`src/rtl/mips_pkg.sv`:
```
// Shared constants for the EX-stage multiply/divide unit: op codes, FSM states
// and the default datapath width.
package mips_pkg;

  localparam int unsigned DATA_WIDTH_DEFAULT = 32;

  localparam logic [2:0] OP_NOP   = 3'd0;
  localparam logic [2:0] OP_MULT  = 3'd1;
  localparam logic [2:0] OP_MULTU = 3'd2;
  localparam logic [2:0] OP_DIV   = 3'd3;
  localparam logic [2:0] OP_DIVU  = 3'd4;
  localparam logic [2:0] OP_MFHI  = 3'd5;
  localparam logic [2:0] OP_MFLO  = 3'd6;
  localparam logic [2:0] OP_MT    = 3'd7;

  localparam logic [1:0] ST_IDLE = 2'd0;
  localparam logic [1:0] ST_CALC = 2'd1;
  localparam logic [1:0] ST_FIX  = 2'd2;
  localparam logic [1:0] ST_DONE = 2'd3;

  function automatic logic is_muldiv_op(input logic [2:0] op);
    return (op >= OP_MULT) && (op <= OP_DIVU);
  endfunction

  function automatic logic is_signed_op(input logic [2:0] op);
    return (op == OP_MULT) || (op == OP_DIV);
  endfunction

endpackage

```
`src/rtl/ex_muldiv_step.sv`:
```
// One iteration of the iterative datapath: radix-2 shift-add multiply or
// restoring shift-subtract divide, selected by is_div_i.
module ex_muldiv_step
  import mips_pkg::*;
#(
  parameter int unsigned DATA_WIDTH = DATA_WIDTH_DEFAULT
) (
  input  logic                      is_div_i,
  input  logic [2*DATA_WIDTH-1:0]   acc_i,
  input  logic [DATA_WIDTH-1:0]     rem_i,
  input  logic [DATA_WIDTH-1:0]     opb_i,
  output logic [2*DATA_WIDTH-1:0]   acc_o,
  output logic [DATA_WIDTH-1:0]     rem_o
);

  localparam int unsigned W = DATA_WIDTH;

  logic [W:0] sum;
  logic [W:0] shifted;
  logic [W:0] diff;

  always_comb begin
    // Multiply: acc = {partial sum, multiplier}; add multiplicand on LSB, shift right.
    sum     = {1'b0, acc_i[2*W-1:W]} + (acc_i[0] ? {1'b0, opb_i} : '0);
    // Divide: acc[W-1:0] shifts dividend bits out the top and quotient bits in.
    shifted = {rem_i, acc_i[W-1]};
    diff    = shifted - {1'b0, opb_i};
    if (is_div_i) begin
      if (diff[W]) begin
        rem_o = shifted[W-1:0];
        acc_o = {acc_i[2*W-1:W], acc_i[W-2:0], 1'b0};
      end else begin
        rem_o = diff[W-1:0];
        acc_o = {acc_i[2*W-1:W], acc_i[W-2:0], 1'b1};
      end
    end else begin
      rem_o = rem_i;
      acc_o = {sum, acc_i[W-1:1]};
    end
  end

endmodule

```
`src/rtl/ex_muldiv_unit.sv`:
```
// EX-stage multi-cycle multiply/divide unit with private HI/LO registers and
// a pipeline stall for HI/LO-class instructions while an operation is in flight.
module ex_muldiv_unit
  import mips_pkg::*;
#(
  parameter int unsigned DATA_WIDTH = DATA_WIDTH_DEFAULT
) (
  input  logic                  i_clock,
  input  logic                  i_reset,
  input  logic                  i_valid,
  input  logic [2:0]            i_op,
  input  logic                  i_sel_lo,
  input  logic [DATA_WIDTH-1:0] i_regA,
  input  logic [DATA_WIDTH-1:0] i_regB,
  input  logic                  i_flush,
  output logic [DATA_WIDTH-1:0] o_result,
  output logic [DATA_WIDTH-1:0] o_hi,
  output logic [DATA_WIDTH-1:0] o_lo,
  output logic                  o_busy,
  output logic                  o_done,
  output logic                  o_stall
);

  localparam int unsigned W     = DATA_WIDTH;
  localparam int unsigned CNT_W = (W > 1) ? $clog2(W) : 1;
  localparam logic [CNT_W-1:0] CNT_LAST = CNT_W'(W - 1);

  logic [1:0]       state_q, state_d;
  logic [CNT_W-1:0] cnt_q, cnt_d;
  logic [2*W-1:0]   acc_q, acc_d;
  logic [W-1:0]     rem_q, rem_d;
  logic [W-1:0]     opb_q, opb_d;
  logic             is_div_q, is_div_d;
  logic             sign_a_q, sign_a_d;
  logic             sign_b_q, sign_b_d;
  logic [W-1:0]     hi_q, hi_d;
  logic [W-1:0]     lo_q, lo_d;

  logic [2*W-1:0]   step_acc;
  logic [W-1:0]     step_rem;

  logic             busy;
  logic             accept;
  logic             sgn_op;
  logic             neg_res;
  logic [2*W-1:0]   prod_fix;
  logic [W-1:0]     quo_fix;
  logic [W-1:0]     rem_fix;

  ex_muldiv_step #(
    .DATA_WIDTH(DATA_WIDTH)
  ) u_step (
    .is_div_i(is_div_q),
    .acc_i   (acc_q),
    .rem_i   (rem_q),
    .opb_i   (opb_q),
    .acc_o   (step_acc),
    .rem_o   (step_rem)
  );

  assign busy   = (state_q == ST_CALC) || (state_q == ST_FIX);
  assign accept = i_valid && !i_flush && is_muldiv_op(i_op);
  assign sgn_op = is_signed_op(i_op);

  // Sign correction applied in FIX; a zero divisor bypasses quotient negation.
  always_comb begin
    neg_res  = sign_a_q ^ sign_b_q;
    prod_fix = neg_res ? (~acc_q + 1'b1) : acc_q;
    if (opb_q == '0) begin
      quo_fix = '1;
    end else begin
      quo_fix = neg_res ? (~acc_q[W-1:0] + 1'b1) : acc_q[W-1:0];
    end
    rem_fix = sign_a_q ? (~rem_q + 1'b1) : rem_q;
  end

  always_comb begin
    state_d  = state_q;
    cnt_d    = cnt_q;
    acc_d    = acc_q;
    rem_d    = rem_q;
    opb_d    = opb_q;
    is_div_d = is_div_q;
    sign_a_d = sign_a_q;
    sign_b_d = sign_b_q;
    hi_d     = hi_q;
    lo_d     = lo_q;
    case (state_q)
      ST_IDLE, ST_DONE: begin
        state_d = ST_IDLE;
        if (accept) begin
          state_d  = ST_CALC;
          cnt_d    = '0;
          sign_a_d = sgn_op && i_regA[W-1];
          sign_b_d = sgn_op && i_regB[W-1];
          acc_d    = {{W{1'b0}}, (sgn_op && i_regA[W-1]) ? (~i_regA + 1'b1) : i_regA};
          opb_d    = (sgn_op && i_regB[W-1]) ? (~i_regB + 1'b1) : i_regB;
          rem_d    = '0;
          is_div_d = (i_op == OP_DIV) || (i_op == OP_DIVU);
        end else if (i_valid && (i_op == OP_MT)) begin
          if (i_sel_lo) begin
            lo_d = i_regA;
          end else begin
            hi_d = i_regA;
          end
        end
      end
      ST_CALC: begin
        if (i_flush) begin
          state_d = ST_IDLE;
        end else begin
          acc_d = step_acc;
          rem_d = step_rem;
          cnt_d = cnt_q + 1'b1;
          if (cnt_q == CNT_LAST) begin
            state_d = ST_FIX;
          end
        end
      end
      ST_FIX: begin
        if (i_flush) begin
          state_d = ST_IDLE;
        end else begin
          state_d = ST_DONE;
          if (is_div_q) begin
            lo_d = quo_fix;
            hi_d = rem_fix;
          end else begin
            lo_d = prod_fix[W-1:0];
            hi_d = prod_fix[2*W-1:W];
          end
        end
      end
      default: state_d = ST_IDLE;
    endcase
  end

  always_ff @(posedge i_clock or negedge i_reset) begin
    if (!i_reset) begin
      state_q  <= ST_IDLE;
      cnt_q    <= '0;
      acc_q    <= '0;
      rem_q    <= '0;
      opb_q    <= '0;
      is_div_q <= 1'b0;
      sign_a_q <= 1'b0;
      sign_b_q <= 1'b0;
      hi_q     <= '0;
      lo_q     <= '0;
    end else begin
      state_q  <= state_d;
      cnt_q    <= cnt_d;
      acc_q    <= acc_d;
      rem_q    <= rem_d;
      opb_q    <= opb_d;
      is_div_q <= is_div_d;
      sign_a_q <= sign_a_d;
      sign_b_q <= sign_b_d;
      hi_q     <= hi_d;
      lo_q     <= lo_d;
    end
  end

  always_comb begin
    o_result = '0;
    if (i_valid && !busy) begin
      if (i_op == OP_MFHI) begin
        o_result = hi_q;
      end else if (i_op == OP_MFLO) begin
        o_result = lo_q;
      end
    end
  end

  assign o_hi    = hi_q;
  assign o_lo    = lo_q;
  assign o_busy  = busy;
  assign o_done  = (state_q == ST_DONE);
  assign o_stall = busy && i_valid && (i_op != OP_NOP);

endmodule

```
`config.mk`:
```
export PLATFORM = asap7
export DESIGN_NAME = ex_muldiv_unit
export DESIGN_NICKNAME = d
export VERILOG_FILES = /design/src/rtl/mips_pkg.sv /design/src/rtl/ex_muldiv_step.sv /design/src/rtl/ex_muldiv_unit.sv
export SDC_FILE = /design/constraint.sdc
export NUM_CORES = 1
export LEC_CHECK = 0
export BUFFER_PORTS_ARGS = -buffer_cell BUFx4_ASAP7_75t_R
export CORE_UTILIZATION = 47
export CORNER = TC
export DETAILED_ROUTE_END_ITERATION = 10
export HOLD_SLACK_MARGIN = 10.0
export PLACE_DENSITY = 0.75
export SLEW_MARGIN = 20
export SYNTH_ARGS = -nofsm -noshare
export SYNTH_HDL_FRONTEND = slang
export SYNTH_SLANG_ARGS = --single-unit
```
`constraint.sdc`:
```
# times in ps, capacitances in fF
create_clock -name i_clock -period 525 [get_ports i_clock]
set_input_delay 0 -clock i_clock [delete_from_list [all_inputs] [get_ports i_clock]]
set_output_delay 0 -clock i_clock [all_outputs]
set_load 2 [all_outputs]
```
==> results of run 1 <==
tightest hold or removal path, stage by stage:
cell     delay (ps)
BUFx2            13
BUFx4            24
BUFx2            22
XNOR2x2          23
OA211x2          24
AOI21x1           8
area by class of cell:
| cell class | instances | area, µm² | share of cell area (%) |
|---|---|---|---|
| Multi-Input combinational cell | 1782 | 197 | 57.0 |
| Sequential cell | 202 | 76.6 | 22.1 |
| Timing Repair Buffer | 488 | 42.9 | 12.4 |
| Tie cell | 202 | 8.84 | 2.55 |
| Inverter | 178 | 7.80 | 2.25 |
| Tap cell | 231 | 6.74 | 1.95 |
| Clock buffer | 18 | 4.80 | 1.39 |
| Clock inverter | 6 | 1.05 | 0.303 |
cell families after synthesis:
family          Yosys count  synth area share, %
compound gates          770                 29.0
simple gates            718                 21.9
buf+inv                 390                 7.83
xor+xnor                256                 13.8
flops                   202                 25.8
fa+ha+maj                38                 1.70
other cells               1               0.0147
path summary, 6_finish.rpt:
path                       startpoint  slack [ps]  cells past startpoint         to
min in group asynchronous     i_reset          24                      8  acc_q[16]
hold / removal             i_regA[27]          14                      6  acc_q[27]
hold reg to reg              acc_q[8]          69                      1   acc_q[8]
setup reg to reg             rem_q[1]          13                     12   o_hi[30]
max in group asynchronous     i_reset         369                      9  rem_q[25]
setup / recovery             rem_q[1]          13                     12   o_hi[30]
through the flow:
stage          power, µW  instances
6_report            3910       3107
5_1_grt             4020       3107
4_1_cts             3880       3103
3_5_place_dp        3440       2846
3_3_place_gp        3410       2846
2_1_floorplan       3010       2576
synthesized netlist by cell type, types with 2 or more instances:
cell,number
AO21x1,263
BUFx2,210
XNOR2x2,208
DFFASRHQNx1,202
INVx1,178
AND2x2,137
AND3x1,124
OA21x2,119
NOR2x1,112
NAND2x1,96
OR3x1,84
OA211x2,83
OAI22x1,62
AOI21x1,60
OAI21x1,60
OR2x2,60
AND4x1,53
XOR2x2,47
MAJx2,37
AO32x1,28
AO22x1,26
OA22x2,26
AND5x1,24
OR4x1,20
AO221x1,13
AOI211x1,9
OA31x2,9
NOR3x1,4
OR5x1,4
AO211x2,3
AO31x2,2
AOI22x1,2
OA222x2,2
power by group:
group / switching, µW / internal [µW]
sequential: 317 / 672
clock: 186 / 198
combinational: 1190 / 1350
routing by layer:
metal,GRT usage (%),vias up,share of wire (%)
M5,2.86,4,3.4
M3,29.9,2260,51
M7,0.198,-,0.16
M2,29.8,14060,31
M4,3.18,224,14
M6,0.169,4,0.13
M1,-,9087,-
what timing repair did:
| item | 4_1_cts | 5_1_grt |
|---|---|---|
| setup buffers | 0 | 3 |
| endpoints found under the setup margin | 0 | 1 |
| hold buffers | 233 | 0 |
| endpoints found under the hold margin | 336 | 0 |
sequential cells by signal, summed over array words and instances (netlist names):
| name | count |
|---|---|
| cnt_q | 5 |
| acc_q | 64 |
| rem_q | 32 |
| is_div_q | 1 |
| opb_q | 32 |
| sign_b_q | 1 |
| o_lo | 32 |
| o_hi | 32 |
| sign_a_q | 1 |
| state_q | 2 |
==> results.toml, run 1 <==
[run_status]
status = "finished clean"

[yosys]
syn_area_um2 = 297
synth-seq-area-share_pct = 25.8
async_reset_ff_share_pct = 100
syn_area_per_cell_um2 = 0.125
synth_top_area_share_pct = 25.8
synth_ff_type = "DFFASRHQNx1"
synth_top_area_cell = "DFFASRHQNx1"
syn_inst = 2375
synth_cell_types = 41
yosys_register_bits = 202
netlist_top_cells_area = "DFFASRHQNx1, XNOR2x2, AO21x1, BUFx2, OA21x2"
yosys_warnings = 1

[pwr]
vdd_ir_drop_max_mv = 3.72
p_leak_uw = 0.292
powerDensity_mw_per_mm2 = 11300

[timing]
final-hold-violation-count = 0
fin_hold_ws_ps = 14.1
fin_skew_ps = 7.66
worst_pin_slew_ps = 213
tns_ps = 0
rsz0062_at_grt = "false"
post-route-worst-setup-slack_ps = 12.6
fin_crit_sh_pct = 97.6
post-route-min-period_ps = 512
drv_slew = 0
setup_viol = 0
relSlewSlack_pct = 33.4
max_freq_mhz = 1950

[route]
dr.pass1.iters = 4
wl_per_cell_um = 2.77
ant_nets = 0
num_vias = 25639
m3_length_um = 4410
drcViolationCount = 0
routed-wl-m4_um = 1210
wl_m2_um = 2660
drtIter0Drc = 688
vias_per_cell = 8.25
wl_um = 8610

[worst_setup_path]
end_kind = "register"
worst-endpoint-arrival_ps = 589
cp_num_buf_inv = 2
critPathKind = "register to register"
cp_cell_sequence = "AND5x1 -> AND5x1 -> AND3x1 -> AND2x2 -> AO21x1 -> OA21x2 -> XNOR2x2 -> OA211x2 -> AO21x1 -> BUFx2 -> AO21x1 -> BUFx2"
path_common_cell = "AO21x1"
critPathTopFamily = "simple AND/OR/NAND/NOR gates"
slowest_delay_ps = 86
cp.required_ps = 602
critPathLaunchType = "register"
crit_fanout = 8
cp_slowest_cell = "DFFASRHQNx1"

[clocking]
cts.sinks = 202
cts_max_level = 1
clk_path_buf_depth = 3
path_clk_slew_ps = 19
clk_latency_ps = 86
root_buffer = "BUFx8"
cts_tree = "built"
cts-buffers-inserted = 14
ctsResizeCount = 0

[cells_and_area]
syn_to_final_growth_pct = 16.4
final_cell_area_um2 = 346
diodes = 0
fillerInstances = 3024
final_cell_mix = "AO21x1, BUFx2, XNOR2x2"
layout_commonest_cell = "AO21x1"
final_util_pct = 55.5
drive_gt1_share_pct = 43.4
nets = 2941

[place]
gp_routability_congestion = 0.651
post-place-ws_ps = 42.8
dpl.hpwl_um = 6350
portBuffers = 170
postPlaceCellArea_um2 = 322

[floorplan]
start_util_pct = 47.7
die_x_um = 27.1
die_y_um = 27.1
dieArea_um2 = 737
core_region_area_um2 = 624
row_count = 92
ios = 171

[hold_path]
hold_path_class = "primary input to register"

[grt]
grt_start_max_net_pins = 149
track_usage_pct = 13.6
grt_pass1_wl_um = 12800
gr-total-overflow = 0
first_global_vias = 22710

[flow_run]
maxCapViolations = 0
Power figures use the tool's default switching activity.
==> inputs of run 2 (changes only) <==
REMOVE_ABC_BUFFERS = 1   (was default)
==> run 2 against run 1 <==
Against the previous run:
- first-iteration DRC count decreased by 23%
- worst hold slack got worse by 3.5 ps
- core utilization decreased by 0.20 points
- sequential power about the same
- clock skew increased by 1.8 ps
- final cell count about the same
- critical path depth decreased by 3
- fmax increased by 2.7%
- critical path type unchanged
- largest power group unchanged
==> results.toml, run 2 (synthesized netlist as in run 1, its figures left out) <==
[run_status]
status = "finished clean"

[cells_and_area]
final_cells = 3104
nets = 2938
top_register = "acc_q"
diodes = 0
final_cell_mix = "AO21x1, BUFx2, XNOR2x2"
drive_gt1_share_pct = 43.3
largest_reg_flops = 64
layout_commonest_cell = "AO21x1"
syn_to_final_growth_pct = 16.0

[clocking]
root_buffer = "BUFx8"
cts_max_level = 1
clk_path_buf_depth = 3
path_clk_slew_ps = 16
cts.sinks = 202
cts-buffers-inserted = 14
clk_latency_ps = 86
cts_tree = "built"

[place]
portBuffers = 170
dp_cells = 2841
dpl.hpwl_um = 5870
post-place-ws_ps = 36.9
gp_routability_congestion = 0.623

[timing]
fin_hold_ws_ps = 10.6
worst_pin_slew_ps = 254
tns_ps = 0
fin_skew_ps = 9.43
relSlewSlack_pct = 20.7
post-route-worst-setup-slack_ps = 26.1
drv_slew = 0
final-hold-violation-count = 0
setup_viol = 0
fin_crit_sh_pct = 95.0
post-route-min-period_ps = 499
max_freq_mhz = 2000
rsz0062_at_grt = "false"

[worst_setup_path]
critPathLaunchType = "register"
cp.required_ps = 589
critPathKind = "register to register"
rrSetupSlack_ps = 26
crit_fanout = 30
worst-endpoint-arrival_ps = 563
end_kind = "register"

[floorplan]
start_util_pct = 47.7
dieArea_um2 = 737
ios = 171
die_x_um = 27.1
row_count = 92
die_y_um = 27.1
core_region_area_um2 = 624

[route]
ant_nets = 0
wl_per_cell_um = 2.53
num_vias = 24956
drcViolationCount = 0
dr.pass1.iters = 4
wl_um = 7840
vias_per_cell = 8.04
drtIter0Drc = 527

[grt]
first_global_vias = 22015
grt_start_max_net_pins = 84
grt_pass1_wl_um = 11800
gr-total-overflow = 0
track_usage_pct = 12.4

[hold_path]
hold_path_class = "primary input to async pin"

[pwr]
powerDensity_mw_per_mm2 = 11200
vdd_ir_drop_max_mv = 4.24
p_leak_uw = 0.290

[flow_run]
maxCapViolations = 0
==> run 2: path summary, 6_finish.rpt <==
kind / end / start / cells past startpoint
max: o_lo[24] / opb_q[20] / 9
min: o_hi[6] / i_reset / 6
max reg2reg: o_lo[24] / opb_q[20] / 9
min reg2reg: acc_q[27] / acc_q[27] / 1
max in group asynchronous: o_lo[17] / i_reset / 6
min in group i_clock: o_hi[0] / i_regA[0] / 5
==> run 2: repair_timing <==
action | in CTS | in global routing
setup endpoints to repair | 0 | 0
endpoints found under the hold margin | 218 | 0
setup buffers | 0 | 0
hold buffers | 239 | 0
==> run 2: where the power goes <==
part | switching (µW) | internal, µW | leakage, µW
Clock | 172 | 209 | 0.00827
Sequential | 317 | 673 | 0.0339
Combinational | 1150 | 1340 | 0.248
Total | 1640 | 2220 | 0.290
==> run 2: critical path, cell delays in order (launching register included) <==
cell and delay (ps):
DFFASRHQNx1 101, AND4x1 45, AND5x1 46, AND4x1 37, AND4x1 33, AND4x1 48
OR2x2 70, OA22x2 40, BUFx2 19, AO21x1 18
==> run 2: final cells by class <==
cell class / instances / area, µm²
clock buffers: 21 / 5.25
flip-flops and latches: 202 / 76.6
fillers: 3116 / 279
multi-input cells: 1782 / 197
clock inverters: 3 / 0.233
well taps: 231 / 6.74
tie cells: 202 / 8.84
repair buffers: 485 / 42.0
inverters: 178 / 7.80
==> run 2: metal layers <==
| metal | wire length, µm | up-vias | part of all wire, % | global-route usage (%) |
|---|---|---|---|---|
| M7 | 0 | - | 0 | 0 |
| M6 | 1 | 0 | 0.013 | 0 |
| M5 | 140 | 2 | 1.8 | 1.49 |
| M1 | - | 9081 | - | - |
| M3 | 4000 | 1891 | 51 | 26.9 |
| M4 | 997 | 161 | 13 | 1.78 |
| M2 | 2700 | 13821 | 34 | 29.6 |
==> run 2: through the flow <==
stage          power [µW]  area, µm²  utilization (%)
3_3_place_gp         3370        322             51.6
2_1_floorplan        2920        291                -
3_5_place_dp         3400        322             51.6
4_1_cts              3830        345             55.3
5_1_grt              3970        345             55.3
6_report             3860        345             55.3
==> inputs of run 3 (changes only) <==
ABC_AREA = 1   (was default)
CAP_MARGIN = 25   (was default)
PLACE_DENSITY = 0.74   (was 0.75)
==> run 3 against run 2 <==
Against the previous run:
- clock skew grew 0.82 ps
- sequential cell count stayed put
- core utilization shrank 0.37 points
- non-clock buffer count shrank 2
- fmax increased by 1.8%
- synthesized cell count is 23% higher
- synthesized area increased by 12%
- first-iteration DRC count grew 7.6%
- total power rose by 1.4%
==> results.toml, run 3 <==
[timing]
setup_viol = 0
relSlewSlack_pct = 24.9
post-route-worst-setup-slack_ps = 35.0
final-hold-violation-count = 0
max_freq_mhz = 2040
worst_pin_slew_ps = 240
drv_slew = 0
rsz0062_at_grt = "false"
post-route-min-period_ps = 490
fin_crit_sh_pct = 93.3
fin_skew_ps = 10.3

[floorplan]
die_x_um = 28.7
core_region_area_um2 = 704
ios = 171
dieArea_um2 = 821
die_y_um = 28.7
start_util_pct = 47.4
row_count = 98

[clocking]
root_buffer = "BUFx8"
clk_path_buf_depth = 3
cts_max_level = 1
cts_tree = "built"
clk_latency_ps = 89
ctsResizeCount = 0
cts.sinks = 202
cts-buffers-inserted = 15
path_clk_slew_ps = 17

[cells_and_area]
largest_reg_flops = 64
syn_to_final_growth_pct = 15.8
fillerInstances = 3822
final_cell_mix = "INVx1, NOR2x1, NAND2x1"
nets = 3564
diodes = 0
final_cell_area_um2 = 387
top_register = "acc_q"
layout_commonest_cell = "INVx1"
drive_gt1_share_pct = 29.7

[place]
gp_routability_congestion = 0.626
postPlaceCellArea_um2 = 361
portBuffers = 170
dpl.hpwl_um = 7200
post-place-ws_ps = 44.3

[yosys]
synth_top_area_cell = "DFFASRHQNx1"
synth_common_cells = "INVx1, NOR2x1, NAND2x1"
netlist_top_cells_area = "DFFASRHQNx1, OAI21x1, NOR2x1, NAND2x1, AOI21x1"
yosys_register_bits = 202
syn_inst = 2918
async_reset_ff_share_pct = 100
synthMostInstantiatedCell = "INVx1"
syn_area_per_cell_um2 = 0.114
synth_top_area_share_pct = 22.9
yosys_warnings = 1
synth-seq-area-share_pct = 22.9
syn_area_um2 = 334
synth_ff_type = "DFFASRHQNx1"
synth_cell_types = 48

[pwr]
p_leak_uw = 0.328
powerDensity_mw_per_mm2 = 10100
vdd_ir_drop_max_mv = 5.83
power.total_uw = 3910

[grt]
grt_pass1_wl_um = 13700
track_usage_pct = 13.0
gr-total-overflow = 0
grt_start_max_net_pins = 108
first_global_vias = 24785

[route]
num_vias = 27799
ant_nets = 0
wl_per_cell_um = 2.43
drtIter0Drc = 567
vias_per_cell = 7.42
wl_um = 9090
drcViolationCount = 0
dr.pass1.iters = 4

[worst_setup_path]
path_common_cell = "OAI21x1"
critPathLaunchType = "register"
worst-endpoint-arrival_ps = 554
cp_cell_sequence = "INVx1 -> FAx1 -> INVx1 -> NOR2x1 -> OAI21x1 -> OR2x2 -> AOI21x1 -> OAI21x1 -> NAND3x2 -> NAND2x2 -> BUFx6f -> NOR2x1 -> OAI21x1"
slowest_delay_ps = 69
cp.required_ps = 589
end_kind = "register"
cp_slowest_cell = "DFFASRHQNx1"
critPathKind = "register to register"
crit_fanout = 15

[flow_run]
maxCapViolations = 0

[run_status]
status = "finished clean"

[hold_path]
hold_path_class = "primary input to async pin"
==> run 3: changes by cell type in the layout (fill, tap and decap cells not counted), sizes merged, moves of 41 or more <==
cell / previous run / this run
AND2: 137 / 230
AND3: 124 / 83
AOI21: 60 / 175
INV: 181 / 427
NAND2: 96 / 297
NOR2: 112 / 329
OA211: 83 / 2
OAI21: 60 / 277
OAI22: 62 / 6
OR2: 60 / 5
XNOR2: 209 / 32
XOR2: 47 / 89
==> run 3: worst max-delay path: cells and delay by family, from the launching register on <==
kind	cells	cell delay (ps)
AOI/OAI and AO/OA	4	99
adders and majority gates	1	25
buffers and inverters	3	105
DFF	1	69
and+or+nand+nor	5	159
==> run 3: through the flow <==
stage / std cells / utilization, % / TNS [ps] / hold slack (ps)
2_1_floorplan: 2991 / - / -67683 / -21.2
3_3_place_gp: 3452 / 51.3 / 0 / -0.503
3_5_place_dp: 3452 / 51.3 / 0 / -0.611
4_1_cts: 3745 / 54.8 / 0 / 10.1
5_1_grt: 3746 / 54.9 / 0 / 10.5
6_report: 3746 / 54.9 / 0 / 12.6
==> run 3: worst paths after layout <==
kind,startpoint,end,slack [ps],cells past startpoint
worst max-delay path,opb_q[1],rem_q[1],35,13
worst min-delay path,i_reset,o_lo[22],13,7
worst min register to register,o_lo[9],o_lo[9],58,1
min in group i_clock,i_valid,cnt_q[1],14,6
worst max register to register,opb_q[1],rem_q[1],35,13
max in group asynchronous,i_reset,opb_q[6],390,8
==> run 3: power by group <==
part           switching, µW  total (µW)  internal (µW)
Combinational           1540        2660           1110
Clock                    188         397            209
Sequential               213         858            645
==> run 3: area by class of cell <==
cell class,instances,area (µm²),area share [%]
clock buffers,19,5.06,1.31
clock inverters,7,0.685,0.177
inverters,420,18.7,4.83
multi-input cells,2167,228,58.9
flip-flops and latches,202,76.6,19.8
well taps,246,7.17,1.85
tie cells,202,8.84,2.28
repair buffers,483,41.8,10.8
==> run 3: cells by family (layout without fill, tap and decap cells) <==
| logic type | after synthesis | in the layout | share of synthesized area [%] |
|---|---|---|---|
| AND/OR/NAND/NOR | 1097 | 1097 | 30.7 |
| adder cells (fa/ha/maj) | 3 | 3 | 0.140 |
| XOR/XNOR | 121 | 121 | 5.83 |
| other | 1 | 202 | 0.0131 |
| buffers and inverters | 548 | 929 | 8.81 |
| flip-flops | 202 | 202 | 22.9 |
| AO/OA/AOI/OAI | 946 | 946 | 31.6 |
==> run 3: layer usage <==
metal  track usage (%)  wire length, µm  part of all wire (%)  vias to the layer above
M7                   0                0                     0                        -
M6                   0                0                     0                        0
M5                1.35              137                   1.5                        0
M4                2.32              999                    11                      125
M3                28.2             4660                    51                     1715
M2                30.7             3290                    36                    15367
M1                   -                -                     -                    10592
==> run 3: repair_timing <==
item / in CTS / in global routing
hold buffers: 267 / 0
endpoints found under the hold margin: 335 / 0
setup buffers: 0 / 0
